`src/rtl/mem_arbiter_pkg.sv`:
```
// Shared types and defaults for the memory port arbiter.
// Optional feature macro: ARB_RR_EN (round-robin grant instead of fixed priority).
// REG_SIZE / WIDTH fall back to 32 / 128 when the surrounding cpu build
// has not defined them.

`ifndef REG_SIZE
`define REG_SIZE 32
`endif
`ifndef WIDTH
`define WIDTH 128
`endif

package mem_arbiter_pkg;

    localparam int DEF_ADDR_W = `REG_SIZE;
    localparam int DEF_LINE_W = `WIDTH;

    typedef enum logic [1:0] {
        IDLE = 2'd0,
        BUSY = 2'd1,
        RESP = 2'd2
    } arb_state_e;

    typedef enum logic [1:0] {
        GNT_IC = 2'd0,
        GNT_DR = 2'd1,
        GNT_DW = 2'd2
    } gnt_id_e;

    // Next source in the round-robin ring ic_read -> dc_read -> dc_write -> ic_read.
    function automatic gnt_id_e next_src(input gnt_id_e cur);
        case (cur)
            GNT_IC:  return GNT_DR;
            GNT_DR:  return GNT_DW;
            default: return GNT_IC;
        endcase
    endfunction

    // Walk the ring a given number of steps from a starting source.
    function automatic gnt_id_e step_src(input gnt_id_e cur, input int steps);
        gnt_id_e s;
        s = cur;
        for (int i = 0; i < steps; i++) begin
            s = next_src(s);
        end
        return s;
    endfunction

endpackage

```
`src/rtl/mem_arbiter_grant_sel.sv`:
```
// arb_grant_sel: combinational grant selector for the memory arbiter.
// Optional feature macro: ARB_RR_EN. Undefined: fixed priority
// dc_write > dc_read > ic_read. Defined: round-robin starting after last_gnt.

module arb_grant_sel
    import mem_arbiter_pkg::*;
(
    input  logic    ic_req,
    input  logic    dr_req,
    input  logic    dw_req,
    input  gnt_id_e last_gnt,
    output gnt_id_e gnt_id,
    output logic    gnt_valid
);

    // Requests indexed by grant id.
    logic [2:0] req_vec;
    assign req_vec = {dw_req, dr_req, ic_req};

`ifdef ARB_RR_EN
    // Candidate gi is the source gi+1 steps after the last grant.
    gnt_id_e    cand [3];
    logic [2:0] cand_req;

    generate
        for (genvar gi = 0; gi < 3; gi++) begin : g_cand
            assign cand[gi] = step_src(last_gnt, gi + 1);
            always_comb begin
                case (cand[gi])
                    GNT_IC:  cand_req[gi] = req_vec[0];
                    GNT_DR:  cand_req[gi] = req_vec[1];
                    GNT_DW:  cand_req[gi] = req_vec[2];
                    default: cand_req[gi] = 1'b0;
                endcase
            end
        end
    endgenerate

    // Pick the first requesting candidate in ring order.
    always_comb begin
        gnt_valid = |cand_req;
        gnt_id    = cand[2];
        if (cand_req[1]) gnt_id = cand[1];
        if (cand_req[0]) gnt_id = cand[0];
    end
`else
    // The pointer only matters for round-robin; fold it away here.
    logic unused_last_gnt;
    assign unused_last_gnt = ^last_gnt;

    // Write-backs drain before the fill that evicted them.
    always_comb begin
        gnt_valid = |req_vec;
        gnt_id    = GNT_IC;
        if (dw_req) begin
            gnt_id = GNT_DW;
        end else if (dr_req) begin
            gnt_id = GNT_DR;
        end
    end
`endif

endmodule

```
`src/rtl/mem_arbiter.sv`:
```
// mem_arbiter: single-master arbiter between I-cache fill, D-cache fill and
// D-cache write-back ports and one external synchronous memory.
// One transaction in flight: IDLE (sample/grant) -> BUSY (hold until
// mem_ack) -> RESP (one-cycle client ack).
// Optional feature macro: ARB_RR_EN (round-robin grant, see arb_grant_sel).

module mem_arbiter
    import mem_arbiter_pkg::*;
#(
    parameter int ADDR_W = DEF_ADDR_W,
    parameter int LINE_W = DEF_LINE_W
) (
    input  logic              clk,
    input  logic              reset,
    input  logic              ic_read_req,
    input  logic [ADDR_W-1:0] ic_read_addr,
    output logic              ic_read_ack,
    output logic [LINE_W-1:0] ic_read_data,
    input  logic              dc_read_req,
    input  logic [ADDR_W-1:0] dc_read_addr,
    output logic              dc_read_ack,
    output logic [LINE_W-1:0] dc_read_data,
    input  logic              dc_write_req,
    input  logic [ADDR_W-1:0] dc_write_addr,
    input  logic [LINE_W-1:0] dc_write_data,
    output logic              dc_write_ack,
    output logic              mem_enable,
    output logic              mem_rw,
    input  logic              mem_ack,
    output logic [ADDR_W-1:0] mem_addr,
    output logic [LINE_W-1:0] mem_data_in,
    input  logic [LINE_W-1:0] mem_data_out
);

    arb_state_e        state_reg, state_next;
    gnt_id_e           gnt_reg;
    gnt_id_e           last_gnt_reg;
    logic [ADDR_W-1:0] addr_reg;
    logic              rw_reg;
    logic [LINE_W-1:0] wdata_reg;
    logic [LINE_W-1:0] ic_data_reg;
    logic [LINE_W-1:0] dc_data_reg;

    gnt_id_e           sel_id;
    logic              sel_valid;
    logic [ADDR_W-1:0] sel_addr;
    logic              take_grant;
    logic              take_ack;
    logic [2:0]        ack_vec;

    arb_grant_sel u_grant_sel (
        .ic_req    (ic_read_req),
        .dr_req    (dc_read_req),
        .dw_req    (dc_write_req),
        .last_gnt  (last_gnt_reg),
        .gnt_id    (sel_id),
        .gnt_valid (sel_valid)
    );

    // Requests are only looked at in IDLE; mem_ack only counts in BUSY.
    assign take_grant = (state_reg == IDLE) && sel_valid;
    assign take_ack   = (state_reg == BUSY) && mem_ack;

    // Address of whichever client the selector picked.
    always_comb begin
        case (sel_id)
            GNT_DW:  sel_addr = dc_write_addr;
            GNT_DR:  sel_addr = dc_read_addr;
            default: sel_addr = ic_read_addr;
        endcase
    end

    // State register.
    always_ff @(posedge clk) begin
        if (reset) begin
            state_reg <= IDLE;
        end else begin
            state_reg <= state_next;
        end
    end

    // Next-state logic.
    always_comb begin
        state_next = state_reg;
        case (state_reg)
            IDLE:    if (sel_valid) state_next = BUSY;
            BUSY:    if (mem_ack) state_next = RESP;
            RESP:    state_next = IDLE;
            default: state_next = IDLE;
        endcase
    end

    // Memory-side handshake outputs.
    always_comb begin
        mem_enable = 1'b0;
        mem_rw     = 1'b0;
        case (state_reg)
            BUSY: begin
                mem_enable = 1'b1;
                mem_rw     = rw_reg;
            end
            default: begin
                mem_enable = 1'b0;
                mem_rw     = 1'b0;
            end
        endcase
    end

    // One ack per client, raised only in RESP for the latched winner.
    generate
        for (genvar gi = 0; gi < 3; gi++) begin : g_ack
            assign ack_vec[gi] = (state_reg == RESP) && (gnt_reg == gnt_id_e'(gi));
        end
    endgenerate

    assign ic_read_ack  = ack_vec[GNT_IC];
    assign dc_read_ack  = ack_vec[GNT_DR];
    assign dc_write_ack = ack_vec[GNT_DW];

    assign mem_addr     = addr_reg;
    assign mem_data_in  = wdata_reg;
    assign ic_read_data = ic_data_reg;
    assign dc_read_data = dc_data_reg;

    // Latch the grant in IDLE; capture read data on the accepted mem_ack.
    always_ff @(posedge clk) begin
        if (reset) begin
            gnt_reg      <= GNT_IC;
            last_gnt_reg <= GNT_IC;
            addr_reg     <= '0;
            rw_reg       <= 1'b0;
            wdata_reg    <= '0;
            ic_data_reg  <= '0;
            dc_data_reg  <= '0;
        end else begin
            if (take_grant) begin
                gnt_reg      <= sel_id;
                last_gnt_reg <= sel_id;
                addr_reg     <= sel_addr;
                rw_reg       <= (sel_id == GNT_DW);
                wdata_reg    <= (sel_id == GNT_DW) ? dc_write_data : '0;
            end
            if (take_ack) begin
                if (gnt_reg == GNT_IC) ic_data_reg <= mem_data_out;
                if (gnt_reg == GNT_DR) dc_data_reg <= mem_data_out;
            end
        end
    end

endmodule
```
`config.mk`:
```
export PLATFORM = ihp-sg13g2
export DESIGN_NAME = mem_arbiter
export DESIGN_NICKNAME = d
export VERILOG_FILES = /design/src/rtl/mem_arbiter_pkg.sv /design/src/rtl/mem_arbiter_grant_sel.sv /design/src/rtl/mem_arbiter.sv
export SDC_FILE = /design/constraint.sdc
export NUM_CORES = 1
export LEC_CHECK = 0
export ABC_AREA = 1
export BUFFER_PORTS_ARGS = -buffer_cell sg13g2_buf_2
export CORE_MARGIN = 20
export CORE_UTILIZATION = 50
export DETAILED_ROUTE_END_ITERATION = 10
export PLACE_DENSITY = 0.8
export REMOVE_ABC_BUFFERS = 1
export SLEW_MARGIN = 30
export SYNTH_ARGS = -nofsm -noshare
export SYNTH_HDL_FRONTEND = slang
export SYNTH_SLANG_ARGS = --single-unit
```
`constraint.sdc`:
```
create_clock -name clk -period 1.21 [get_ports clk]
set_input_delay 0.242 -clock clk [delete_from_list [all_inputs] [get_ports clk]]
set_output_delay 0.242 -clock clk [all_outputs]
set_load 0.02 [all_outputs]
```
# ---- Word-level counts from Yosys, hierarchy flattened
# Index checks and enable logic that the tools add are counted.
dict set report classes {
  addsub 0
  multipliers 0
  div_mod_pow 0
  order_cmp 0
  n_eq_ne 8
  n_shift 0
  n_mux 9
  bitwise 0
  reduce_logical 11
}
# cell count
set op_table {}
lappend op_table {{128-bit two-way mux} 1}
lappend op_table {{32-bit one-hot mux with 2 select lines} 1}
lappend op_table {{2-bit by 1-bit equality test with 1-bit output (second input constant)} 3}
lappend op_table {{2-bit equality test (second input constant)} 3}
lappend op_table {{2-bit two-way mux} 3}
lappend op_table {{2-bit AND reduction} 3}
lappend op_table {{1-bit logical AND} 5}
lappend op_table {{2-bit zero test} 2}
lappend op_table {{2-bit inequality test (second input constant)} 2}
lappend op_table {{2-bit one-hot mux with 2 select lines} 1}
lappend op_table {{1-bit two-way mux} 3}
lappend op_table {{3-bit OR reduction} 1}
dict set report totals {
  ff_bits 421
  latch_bits 0
  mem_bits_rw 0
  rom_bits 0
  inputBits 358
  output_inout_bits 421
  word_cells 35
  n_memories 0
}

# ---- Depth between registers and ports, before layout
# Gate-level depths: netlist of run 1.
dict set report depth {
  depth_word 4
  mapped_depth 10
  ltp_nobuf 6
}

# ---- Hierarchy
# A second synthesis of run 1 with hierarchy kept.
dict set report unflattened {
  cells_unflattened 2345
  hier_area_um2 38247.6
}
# module n_inst cells_per_inst area_per_inst_um2 seq_area_each_um2
set modules_own_cells {}
lappend modules_own_cells {mem_arbiter 1 2340 38200.4 20624.3}
lappend modules_own_cells {arb_grant_sel 1 5 47.2 0.0}

# ---- Least setup slack after synthesis of run 1
# OpenSTA, ideal clock, no wires.
dict set report synth_path {
  path_kind {register -> output}
  startpoint {reg gnt_reg[1]}
  endpoint {out dc_read_ack}
  arrival_ns 0.823
  path_slack_ns 0.145
  path_stages_with_launch 8
  n_path_buf 4
  path_cell_list {dfrbpq_1 buf_4 inv_2 nand2_1 buf_4 buf_4 buf_2 nor3_1}
}
dict set report synth_between {
  elab_chain_cells 2
}
# element line_no
set synth_lines {}
lappend synth_lines {{start, declared} mem_arbiter.sv:36} ;# gnt_id_e gnt_reg;
lappend synth_lines {{start signal, assigned} mem_arbiter.sv:137} ;# gnt_reg <= sel_id;
lappend synth_lines {{2-bit by 1-bit equality test with 1-bit output} mem_arbiter.sv:112} ;# assign ack_vec[gi] = (state_reg == RESP) && (gnt_reg == gnt_id_e'(gi));
lappend synth_lines {{1-bit logical AND} mem_arbiter.sv:112}
lappend synth_lines {{end, declared} mem_arbiter.sv:21} ;# output logic dc_read_ack,
# No other way between the ends.

# ---- Worst setup path in the final report of run 1
dict set report layout_path {
  startpoint {reg state_reg[0]}
  endpoint {reg wdata_reg[56] (netlist: mem_data_in[56])}
}
dict set report layout_between {
  elab_chain_cells 2
}
# element line_no
set layout_lines {}
lappend layout_lines {{start, declared} mem_arbiter.sv:35} ;# arb_state_e state_reg, state_next;
lappend layout_lines {{start signal, assigned} mem_arbiter.sv:78} ;# state_reg <= state_next;
lappend layout_lines {{2-bit zero test} mem_arbiter.sv:61} ;# assign take_grant = (state_reg == IDLE) && sel_valid;
lappend layout_lines {{1-bit logical AND} mem_arbiter.sv:61}
lappend layout_lines {{end signal, assigned} mem_arbiter.sv:141} ;# wdata_reg <= (sel_id == GNT_DW) ? dc_write_data : '0;
lappend layout_lines {{end, declared} mem_arbiter.sv:40} ;# logic [LINE_W-1:0] wdata_reg;
# No other way between the ends.
# A chain may end at the register's enable or synchronous reset.

==> impl_metrics.toml, run 1 <==
[placement]
numPortBuffers = 778
gp_routability_congestion = 0.649
detailed_place_hpwl_um = 93400
placed_cell_area_um2 = 49300
placement.setup.worst_slack_ps = -154

[routing]
antenna_left = 0
drt_wl_total_um = 113000
route.vias.total = 20400
highest_layer = "Metal5"
wl_metal3_um = 52000
dr_wl_metal4_um = 5530
wirelength_metal2_um = 55000
detailedRoute.firstIterationViolations = 1195
drt_pre_antenna_iters = 5
vias_per_cell = 5.37
route.detailed.wl_per_inst_um = 29.7
route.detailed.drc = 0

[critical_path]
r2r_setup_slack_ps = -2
worstPathMaxFanout = 8
critical_path_arrival_ps = 1420
rr_endpoint = "mem_data_in[56]"
cp-startpoint = "state_reg[0]"
critical_path.endpoint_type = "register"
reg2reg_from = "state_reg[0]"
timing.critical_path.to = "mem_data_in[56]"
worstSetupPathType = "register to register"
timing.critical_path.from_type = "register"
worstRegToRegCells = 7
worst_endpoint_required_time_ps = 1420

[floorplanning]
dieWidth_um = 316
die-area_um2 = 99800
start_util = 0.508
placeableCoreArea_um2 = 75000
rows = 72
die-height_um = 316
boundaryPins = 779
nWellTaps = 0

[synthesis]
syn_area_um2 = 38100
yosys-top-cells-area = "dfrbpq_1 (54%), nand2_1 (9.8%), nor2_1 (6.2%)"
yosys.cell_types.count = 22
mean_instance_size_in_the_synthesized_netlist_um2 = 16.2
post_synth_most_frequent_cells = "nand2_1 (515), dfrbpq_1 (420), nor2_1 (323)"
synthesis.instances = 2351
synth_ff_type = "dfrbpq_1"
yosysSeqAreaShare = 0.541
yosys.area.top_type = "dfrbpq_1"
synth_largest_type_area_fraction = 0.541
synth_warnings = 1
yosysMostFrequentCell = "nand2_1"
yosys_register_bits = 420

[timing]
timing.max_slew.rel_slack = 0.897
final.setup.tns_ps = -1.56
period_share = 1.00
max_fanout_violation_count = 0
clock.fmax_mhz = 825
final-hold-violation-count = 0
postLayoutSetupSlackWorst_ps = -1.56
finalMaxSlewViolations = 0
finalSetupViolCount = 1
min_period_ps = 1210
clock_skew_ps = 11.4
rsz0062_at_grt = "yes"
worst_max_slew_pin_slew_ps = 259

[global_routing]
initial_antenna_violation_count = 0
grt_pass1_wl_um = 159000
overflow = 0
first_global_vias = 20300
grt_max_degree = 9
groute.usage.overall = 0.141

[cts]
tritoncts = "done"
cts-root-to-sink-buffers = 3
h-tree-depth = 3
insertion_delay_to_the_later_sink_of_the_worst_skew_pair_ps = 360
worst_setup_hold_path_clk_slew_ps = 30
holdBufCountCts = 0
cts_root_buffer = "buf_8"
clock-sinks = 420
cts-buffers-inserted = 62

[min_path]
timing.hold.worst.class = "input pin to register"

[layout]
final_layout_size_suffix_gt1_frac = 0.308
final_nets = 4154
antenna_cells_inserted = 0
layout-area-overhead-vs-synth_pct = 38.4
final_design_area_no_fill_um2 = 52700

[pwr]
leakage_nw = 1760
power_density_nw_per_um2 = 679
worst_case_vdd_ir_drop_mv = 17.7

[run_status]
status = "finished, violations left"
violations = "negative setup slack"

[run]
maxCapViolations = 0
## repair_timing
action,in CTS,in global routing
endpoints found under the setup margin,16,249
setup buffers,11,9
pin swaps,4,14
hold endpoints to repair,0,0
resized for setup,34,51
gates cloned,0,0
## cells by family (layout without fill, tap and decap cells)
logic type      after synthesis  count (layout)  share of synthesized area
buf+inv                     371            1399                      0.100
simple gates               1428            1428                      0.328
compound gates              131             131                     0.0312
other cells                   1             420                   0.000191
flops                       420             420                      0.541
## metal layers
metal	global-route usage	vias to the layer above
Metal1	-	10400
Metal2	0.334	9380
Metal4	0.00612	10
Metal5	0	-
Metal3	0.233	611
## cell usage in the layout (no fill, tap or decap), types with 39 or more instances in the layout
| cell | instances |
|---|---|
| a21oi_1 | 131 |
| buf_1 | 195 |
| buf_16 | 62 |
| buf_2 | 858 |
| buf_4 | 39 |
| buf_8 | 78 |
| dfrbpq_1 | 416 |
| inv_1 | 161 |
| nand2_1 | 514 |
| nand3_1 | 67 |
| nand4_1 | 128 |
| nor2_1 | 322 |
| nor2b_1 | 128 |
| nor3_1 | 147 |
| nor3_2 | 112 |
| tiehi | 420 |
## through the flow
stage | hold WS [ps] | cells | utilization | power, mW
after detailed placement | 285 | 3715 | 0.658 | 24.4
after floorplan | 295 | 2565 | - | 22.1
after global routing | 8.63 | 3798 | 0.703 | 36.7
final | 66.6 | 3798 | 0.703 | 35.8
after global placement | 282 | 3712 | 0.658 | 24.3
after CTS | 22.9 | 3792 | 0.698 | 35.7
## layout make-up
class | instances | area [um^2]
fill | 3530 | 22300
clock inverter | 1 | 10.9
clock buffer | 65 | 2750
inverter | 166 | 927
sequential | 420 | 20600
timing repair buffer | 1167 | 11700
multi-input combinational | 1559 | 13700
tie | 420 | 3050
## worst max-delay path, cell delays in order (launching register included)
cell and delay [ps]:
dfrbpq_2 200, buf_1 90, nor3_1 170, buf_8 150, buf_8 90, buf_1 140, nand2_1 100, a21oi_1 120
## how the worst min path moves through the flow
| stage | start | end | slack (ps) | cells after the start |
|---|---|---|---|---|
| after CTS | dc_write_data[8] | mem_data_in[8] | 20 | 3 |
| final | dc_write_data[67] | mem_data_in[67] | 70 | 3 |
| after floorplan | reset | gnt_reg[0] | 290 | 1 |
| after detailed placement | mem_data_in[69] | mem_data_in[69] | 280 | 2 |
| after global placement | mem_data_in[56] | mem_data_in[56] | 280 | 2 |
| after global routing | dc_write_data[3] | mem_data_in[3] | 9 | 3 |
## power breakdown
part	switching (mW)	total (mW)	internal [mW]
Combinational	2.58	4.43	1.85
Clock	4.09	11.3	7.23
Sequential	0.288	20.0	19.8
(Power assumes the default switching activity.)
==> run 2, diff against run 1 <==
--- a/config.mk
+++ b/config.mk
@@ -10,7 +10,7 @@
 export CORE_MARGIN = 20
 export CORE_UTILIZATION = 50
 export DETAILED_ROUTE_END_ITERATION = 10
-export PLACE_DENSITY = 0.8
+export PLACE_DENSITY = 0.88
 export REMOVE_ABC_BUFFERS = 1
 export SLEW_MARGIN = 30
 export SYNTH_ARGS = -nofsm -noshare
==> impl_metrics.toml, run 2 (same netlist as run 1, synthesis figures left out) <==
[run_status]
status = "finished, violations left"
violations = "negative setup slack"

[timing]
rsz0062_at_grt = "yes"
timing.max_slew.rel_slack = 0.902
clock_skew_ps = 16.7
max_fanout_violation_count = 0
postLayoutSetupSlackWorst_ps = -45.5
period_share = 1.04
final-hold-violation-count = 0
finalMaxSlewViolations = 0
clock.fmax_mhz = 796
min_period_ps = 1260
finalSetupViolCount = 12
worst_max_slew_pin_slew_ps = 247

[global_routing]
initial_antenna_violation_count = 1
grt_max_degree = 9
busiest_layer = "Metal2"
grtUsagemetal4 = 0.0300
grt_pass1_wl_um = 178000
global_routing_usage_on_metal2 = 0.380
globalRoutemetal3Util = 0.241
first_global_vias = 21300
overflow = 0
groute.usage.overall = 0.160

[layout]
final_nets = 4168
layout-area-overhead-vs-synth_pct = 42.2
final_cell_mix = "buf_2 (854), nand2_1 (505), tiehi (420)"
final_design_area_no_fill_um2 = 54100
final_common_cell = "buf_2"
final_layout_size_suffix_gt1_frac = 0.336

[pwr]
post-layout-total-power_mw = 36.6
worst_case_vdd_ir_drop_mv = 19.3
power_density_nw_per_um2 = 676
leakage_nw = 1810

[floorplanning]
start_util = 0.508
die-height_um = 316
die-area_um2 = 99800
boundaryPins = 779
nWellTaps = 0
rows = 72
dieWidth_um = 316
placeableCoreArea_um2 = 75000

[cts]
cts-root-to-sink-buffers = 3
cts-buffers-inserted = 62
insertion_delay_to_the_later_sink_of_the_worst_skew_pair_ps = 370
clock-sinks = 420
h-tree-depth = 3
tritoncts = "done"
holdBufCountCts = 0
cts_root_buffer = "buf_8"
worst_setup_hold_path_clk_slew_ps = 30

[routing]
drt_wl_total_um = 134000
vias_per_cell = 5.97
detailedRoute.firstIterationViolations = 2069
antenna_left = 0
route.vias.total = 22800
route.detailed.wl_per_inst_um = 35.2
drt_pre_antenna_iters = 5
route.detailed.drc = 0

[placement]
placed_cell_area_um2 = 49700
numPortBuffers = 778
detailed_place_hpwl_um = 101000
gp_routability_congestion = 0.663

[critical_path]
r2r_setup_slack_ps = -50
worstRegToRegCells = 9
critical_path_arrival_ps = 1490
worst_endpoint_required_time_ps = 1440
worstSetupPathType = "register to register"
timing.critical_path.from_type = "register"
reg2reg_from = "state_reg[1]"
worstPathMaxFanout = 8
rr_endpoint = "mem_data_in[59]"
critical_path.endpoint_type = "register"

[min_path]
hold_end = "mem_data_in[6]"
hold_path_depth = 3
timing.hold.worst.class = "input pin to register"
hp-start = "dc_write_data[6]"

[run]
maxCapViolations = 0
==> run 2: cell count changes in the layout (fill, tap and decap cells not counted), moves of 8 or more <==
cell	delta
nand2_2	+9
buf_16	+20
nand2_1	-9
nor2_2	+27
nor3_1	-12
buf_8	+12
nor2_1	-27
buf_1	-12
nor3_2	+12
a21oi_2	+8
nor2b_2	+31
nor2b_1	-31
a21oi_1	-8
==> run 2: worst max-delay path: stages (launching register included) <==
cell      delay [ps]
dfrbpq_2         210
buf_1            100
nor2_1           150
nand2_2          120
buf_8            110
buf_16            80
buf_2            120
buf_1            120
nand2_1           50
a21oi_1           60
==> run 2: layout make-up <==
cell class                      instances  area, um^2
Sequential cell                       420       20600
Inverter                              166         927
Multi-Input combinational cell       1559       14100
Timing Repair Buffer                 1181       12700
Tie cell                              420        3050
Clock inverter                          1        10.9
Clock buffer                           65        2750
Antenna cell                            1        5.44
Fill cell                            2979       20900
==> run 2: layer usage <==
layer / wire length (um) / vias up / share of wire
Metal4: 16000 / 43 / 0.12
Metal2: 62000 / 10700 / 0.46
Metal5: 948 / - / 0.0071
Metal3: 55200 / 1639 / 0.41
Metal1: - / 10400 / -
==> run 2: power breakdown <==
group          switching, mW  internal [mW]
Sequential             0.349           19.8
Combinational           2.84           2.08
Clock                   4.31           7.23
==> run 2: timing repair <==
action                     in CTS  in global routing
pin swaps                       6                 85
setup endpoints to repair      86                226
gates cloned                    0                  0
setup buffers                   3                 16
gates resized for setup        34                178
==> run 2: how the worst max path moves through the flow <==
| stage | slack (ps) | to | from |
|---|---|---|---|
| after CTS | -80 | mem_enable | state_reg[1] |
| after floorplan | -4130 | dc_read_data[100] | state_reg[0] |
| after global placement | -40 | dc_read_data[0] | mem_ack |
| final | -50 | mem_data_in[59] | state_reg[1] |
| after detailed placement | -380 | mem_data_in[127] | ic_read_req |
| after global routing | -120 | dc_read_data[103] | gnt_reg[1] |
==> run 2: through the flow <==
stage	util	cells	TNS, ps	setup slack, ps	hold slack, ps
3_5_place_dp	0.663	3728	-11350	-380	288
4_1_cts	0.703	3796	-274	-82.0	18.7
6_report	0.722	3813	-249	-45.5	63.5
5_1_grt	0.722	3813	-4090	-118	9.30
3_3_place_gp	0.663	3724	-1100	-40.1	283
2_1_floorplan	-	2565	-1369110	-4130	295
==> run 3, diff against run 2 <==
--- a/config.mk
+++ b/config.mk
@@ -10,7 +10,7 @@
 export CORE_MARGIN = 20
 export CORE_UTILIZATION = 50
 export DETAILED_ROUTE_END_ITERATION = 10
-export PLACE_DENSITY = 0.88
+export PLACE_DENSITY = 0.9
 export REMOVE_ABC_BUFFERS = 1
 export SLEW_MARGIN = 30
 export SYNTH_ARGS = -nofsm -noshare
==> impl_metrics.toml, run 3 (same netlist as run 1, synthesis figures left out) <==
[run_status]
status = "finished, violations left"
violations = "negative setup slack"

[routing]
route.detailed.wl_per_inst_um = 38.0
vias_per_cell = 6.30
route.detailed.drc = 0
route.vias.total = 23900
antenna_left = 0
detailedRoute.firstIterationViolations = 2504
drt_wl_total_um = 144000
drt_pre_antenna_iters = 5

[floorplanning]
die-area_um2 = 99800
rows = 72
boundaryPins = 779
start_util = 0.508
placeableCoreArea_um2 = 75000
dieWidth_um = 316
nWellTaps = 0
die-height_um = 316

[cts]
clock-sinks = 420
cts-root-to-sink-buffers = 3
cts-buffers-inserted = 62
h-tree-depth = 3
worst_setup_hold_path_clk_slew_ps = 30
tritoncts = "done"
holdBufCountCts = 0
insertion_delay_to_the_later_sink_of_the_worst_skew_pair_ps = 360
cts_root_buffer = "buf_8"

[critical_path]
worst_endpoint_required_time_ps = 1440
worstRegToRegCells = 10
rr_endpoint = "ic_read_data[121]"
timing.critical_path.from_type = "register"
worstSetupPathType = "register to register"
timing.critical_path.slowest_stage_cell = "dfrbpq_2"
count_of_buffer_and_inverter_cells_on_the_critical_path = 6
worstPathMaxFanout = 8
critical_path_arrival_ps = 1530
cp_slowest_stage_delay_ps = 220
critical_path.endpoint_type = "register"
cell_type_group_with_the_largest_total_delay_on_the_critical_path = "buffers and inverters"
reg2reg_from = "state_reg[0]"
timing.critical_path.mode_cell = "buf_8"
r2r_setup_slack_ps = -90
crit_chain = "inv_4 -> nor2_2 -> buf_8 -> buf_1 -> buf_8 -> buf_2 -> buf_4 -> nand4_1 -> nand2_1 -> nor2_1"

[timing]
postLayoutSetupSlackWorst_ps = -86.2
clock.fmax_mhz = 771
finalSetupViolCount = 17
min_period_ps = 1300
max_fanout_violation_count = 0
clock_skew_ps = 9.64
finalMaxSlewViolations = 0
timing.max_slew.rel_slack = 0.895
worst_max_slew_pin_slew_ps = 264
timing.hold.ws_ps = 64.5
period_share = 1.07
final-hold-violation-count = 0
rsz0062_at_grt = "yes"

[pwr]
post-layout-total-power_mw = 36.8
worst_case_vdd_ir_drop_mv = 20.9
leakage_nw = 1810
power_density_nw_per_um2 = 677

[global_routing]
grt_pass1_wl_um = 181000
first_global_vias = 21600
overflow = 0
initial_antenna_violation_count = 0
grt_max_degree = 9
groute.usage.overall = 0.163

[layout]
final_cell_mix = "buf_2 (867), nand2_1 (511), tiehi (420)"
antenna_cells_inserted = 0
final_common_cell = "buf_2"
final_nets = 4154
finalNonFillerCells = 3798
layout-area-overhead-vs-synth_pct = 42.7
final_layout_size_suffix_gt1_frac = 0.353

[min_path]
hold_end = "mem_data_in[119]"
hold_path_depth = 3
timing.hold.worst.class = "input pin to register"
hp-start = "dc_write_data[119]"

[placement]
gp_routability_congestion = 0.681
placement.setup.worst_slack_ps = -280
dp.cells = 3705
numPortBuffers = 778
detailed_place_hpwl_um = 98600

[run]
maxCapViolations = 0
-- run 3: cell count changes in the layout (fill, tap and decap cells not counted), moves of 6 or more --
| cell | previous run | this run |
|---|---|---|
| buf_1 | 183 | 155 |
| buf_2 | 854 | 867 |
| nand2_1 | 505 | 511 |
| nand2_2 | 11 | 5 |
| nor2_1 | 295 | 270 |
| nor2_2 | 32 | 57 |
| nor2b_1 | 97 | 81 |
| nor2b_2 | 31 | 47 |
| nor3_1 | 135 | 123 |
| nor3_2 | 124 | 136 |
-- run 3: area by class of cell --
type	instances	area, um^2
fillers	2891	20700
flip-flops and latches	420	20600
multi-input cells	1559	14300
repair buffers	1167	12700
tie cells	420	3050
clock buffers	65	2750
inverters	166	931
clock inverters	1	10.9
-- run 3: where the power goes --
part           internal, mW  switching, mW
Combinational          2.07           2.97
Sequential             19.8          0.361
Clock                  7.23           4.37
-- run 3: stage by stage --
| step | area, um^2 | setup TNS (ps) | util |
|---|---|---|---|
| detailed placement | 49500 | -17720 | 0.660 |
| finish | 54300 | -294 | 0.724 |
| CTS | 52700 | -120 | 0.702 |
| global placement | 49500 | -906 | 0.660 |
| global route | 54300 | -5240 | 0.724 |
| floorplan | 38200 | -1369110 | - |
-- run 3: what timing repair did --
action,in CTS,in global routing
endpoints found under the setup margin,129,238
pin swaps,12,94
resized for setup,46,237
setup buffers,14,16
-- run 3: per-layer routing --
| metal | vias to the layer above | global-route usage | wire length [um] |
|---|---|---|---|
| Metal1 | 10400 | - | - |
| Metal2 | 11300 | 0.388 | 63500 |
| Metal3 | 2165 | 0.258 | 60300 |
| Metal4 | 92 | 0.0212 | 19400 |
| Metal5 | - | 0 | 911 |
-- run 3: worst min-delay path: cells and delay by family --
kind	cells	cell delay (ps)
compound gates	1	50
buf+inv	1	60
simple gates	1	40
-- run 3: worst max-delay path by stage --
stage	from	endpoint	cells past startpoint
after floorplan	state_reg[0]	dc_read_data[100]	4
after global placement	mem_ack	dc_read_data[14]	7
after detailed placement	dc_write_req	mem_data_in[24]	9
after CTS	gnt_reg[1]	dc_read_ack	5
after global routing	state_reg[0]	ic_read_data[121]	10
final	state_reg[0]	ic_read_data[121]	10
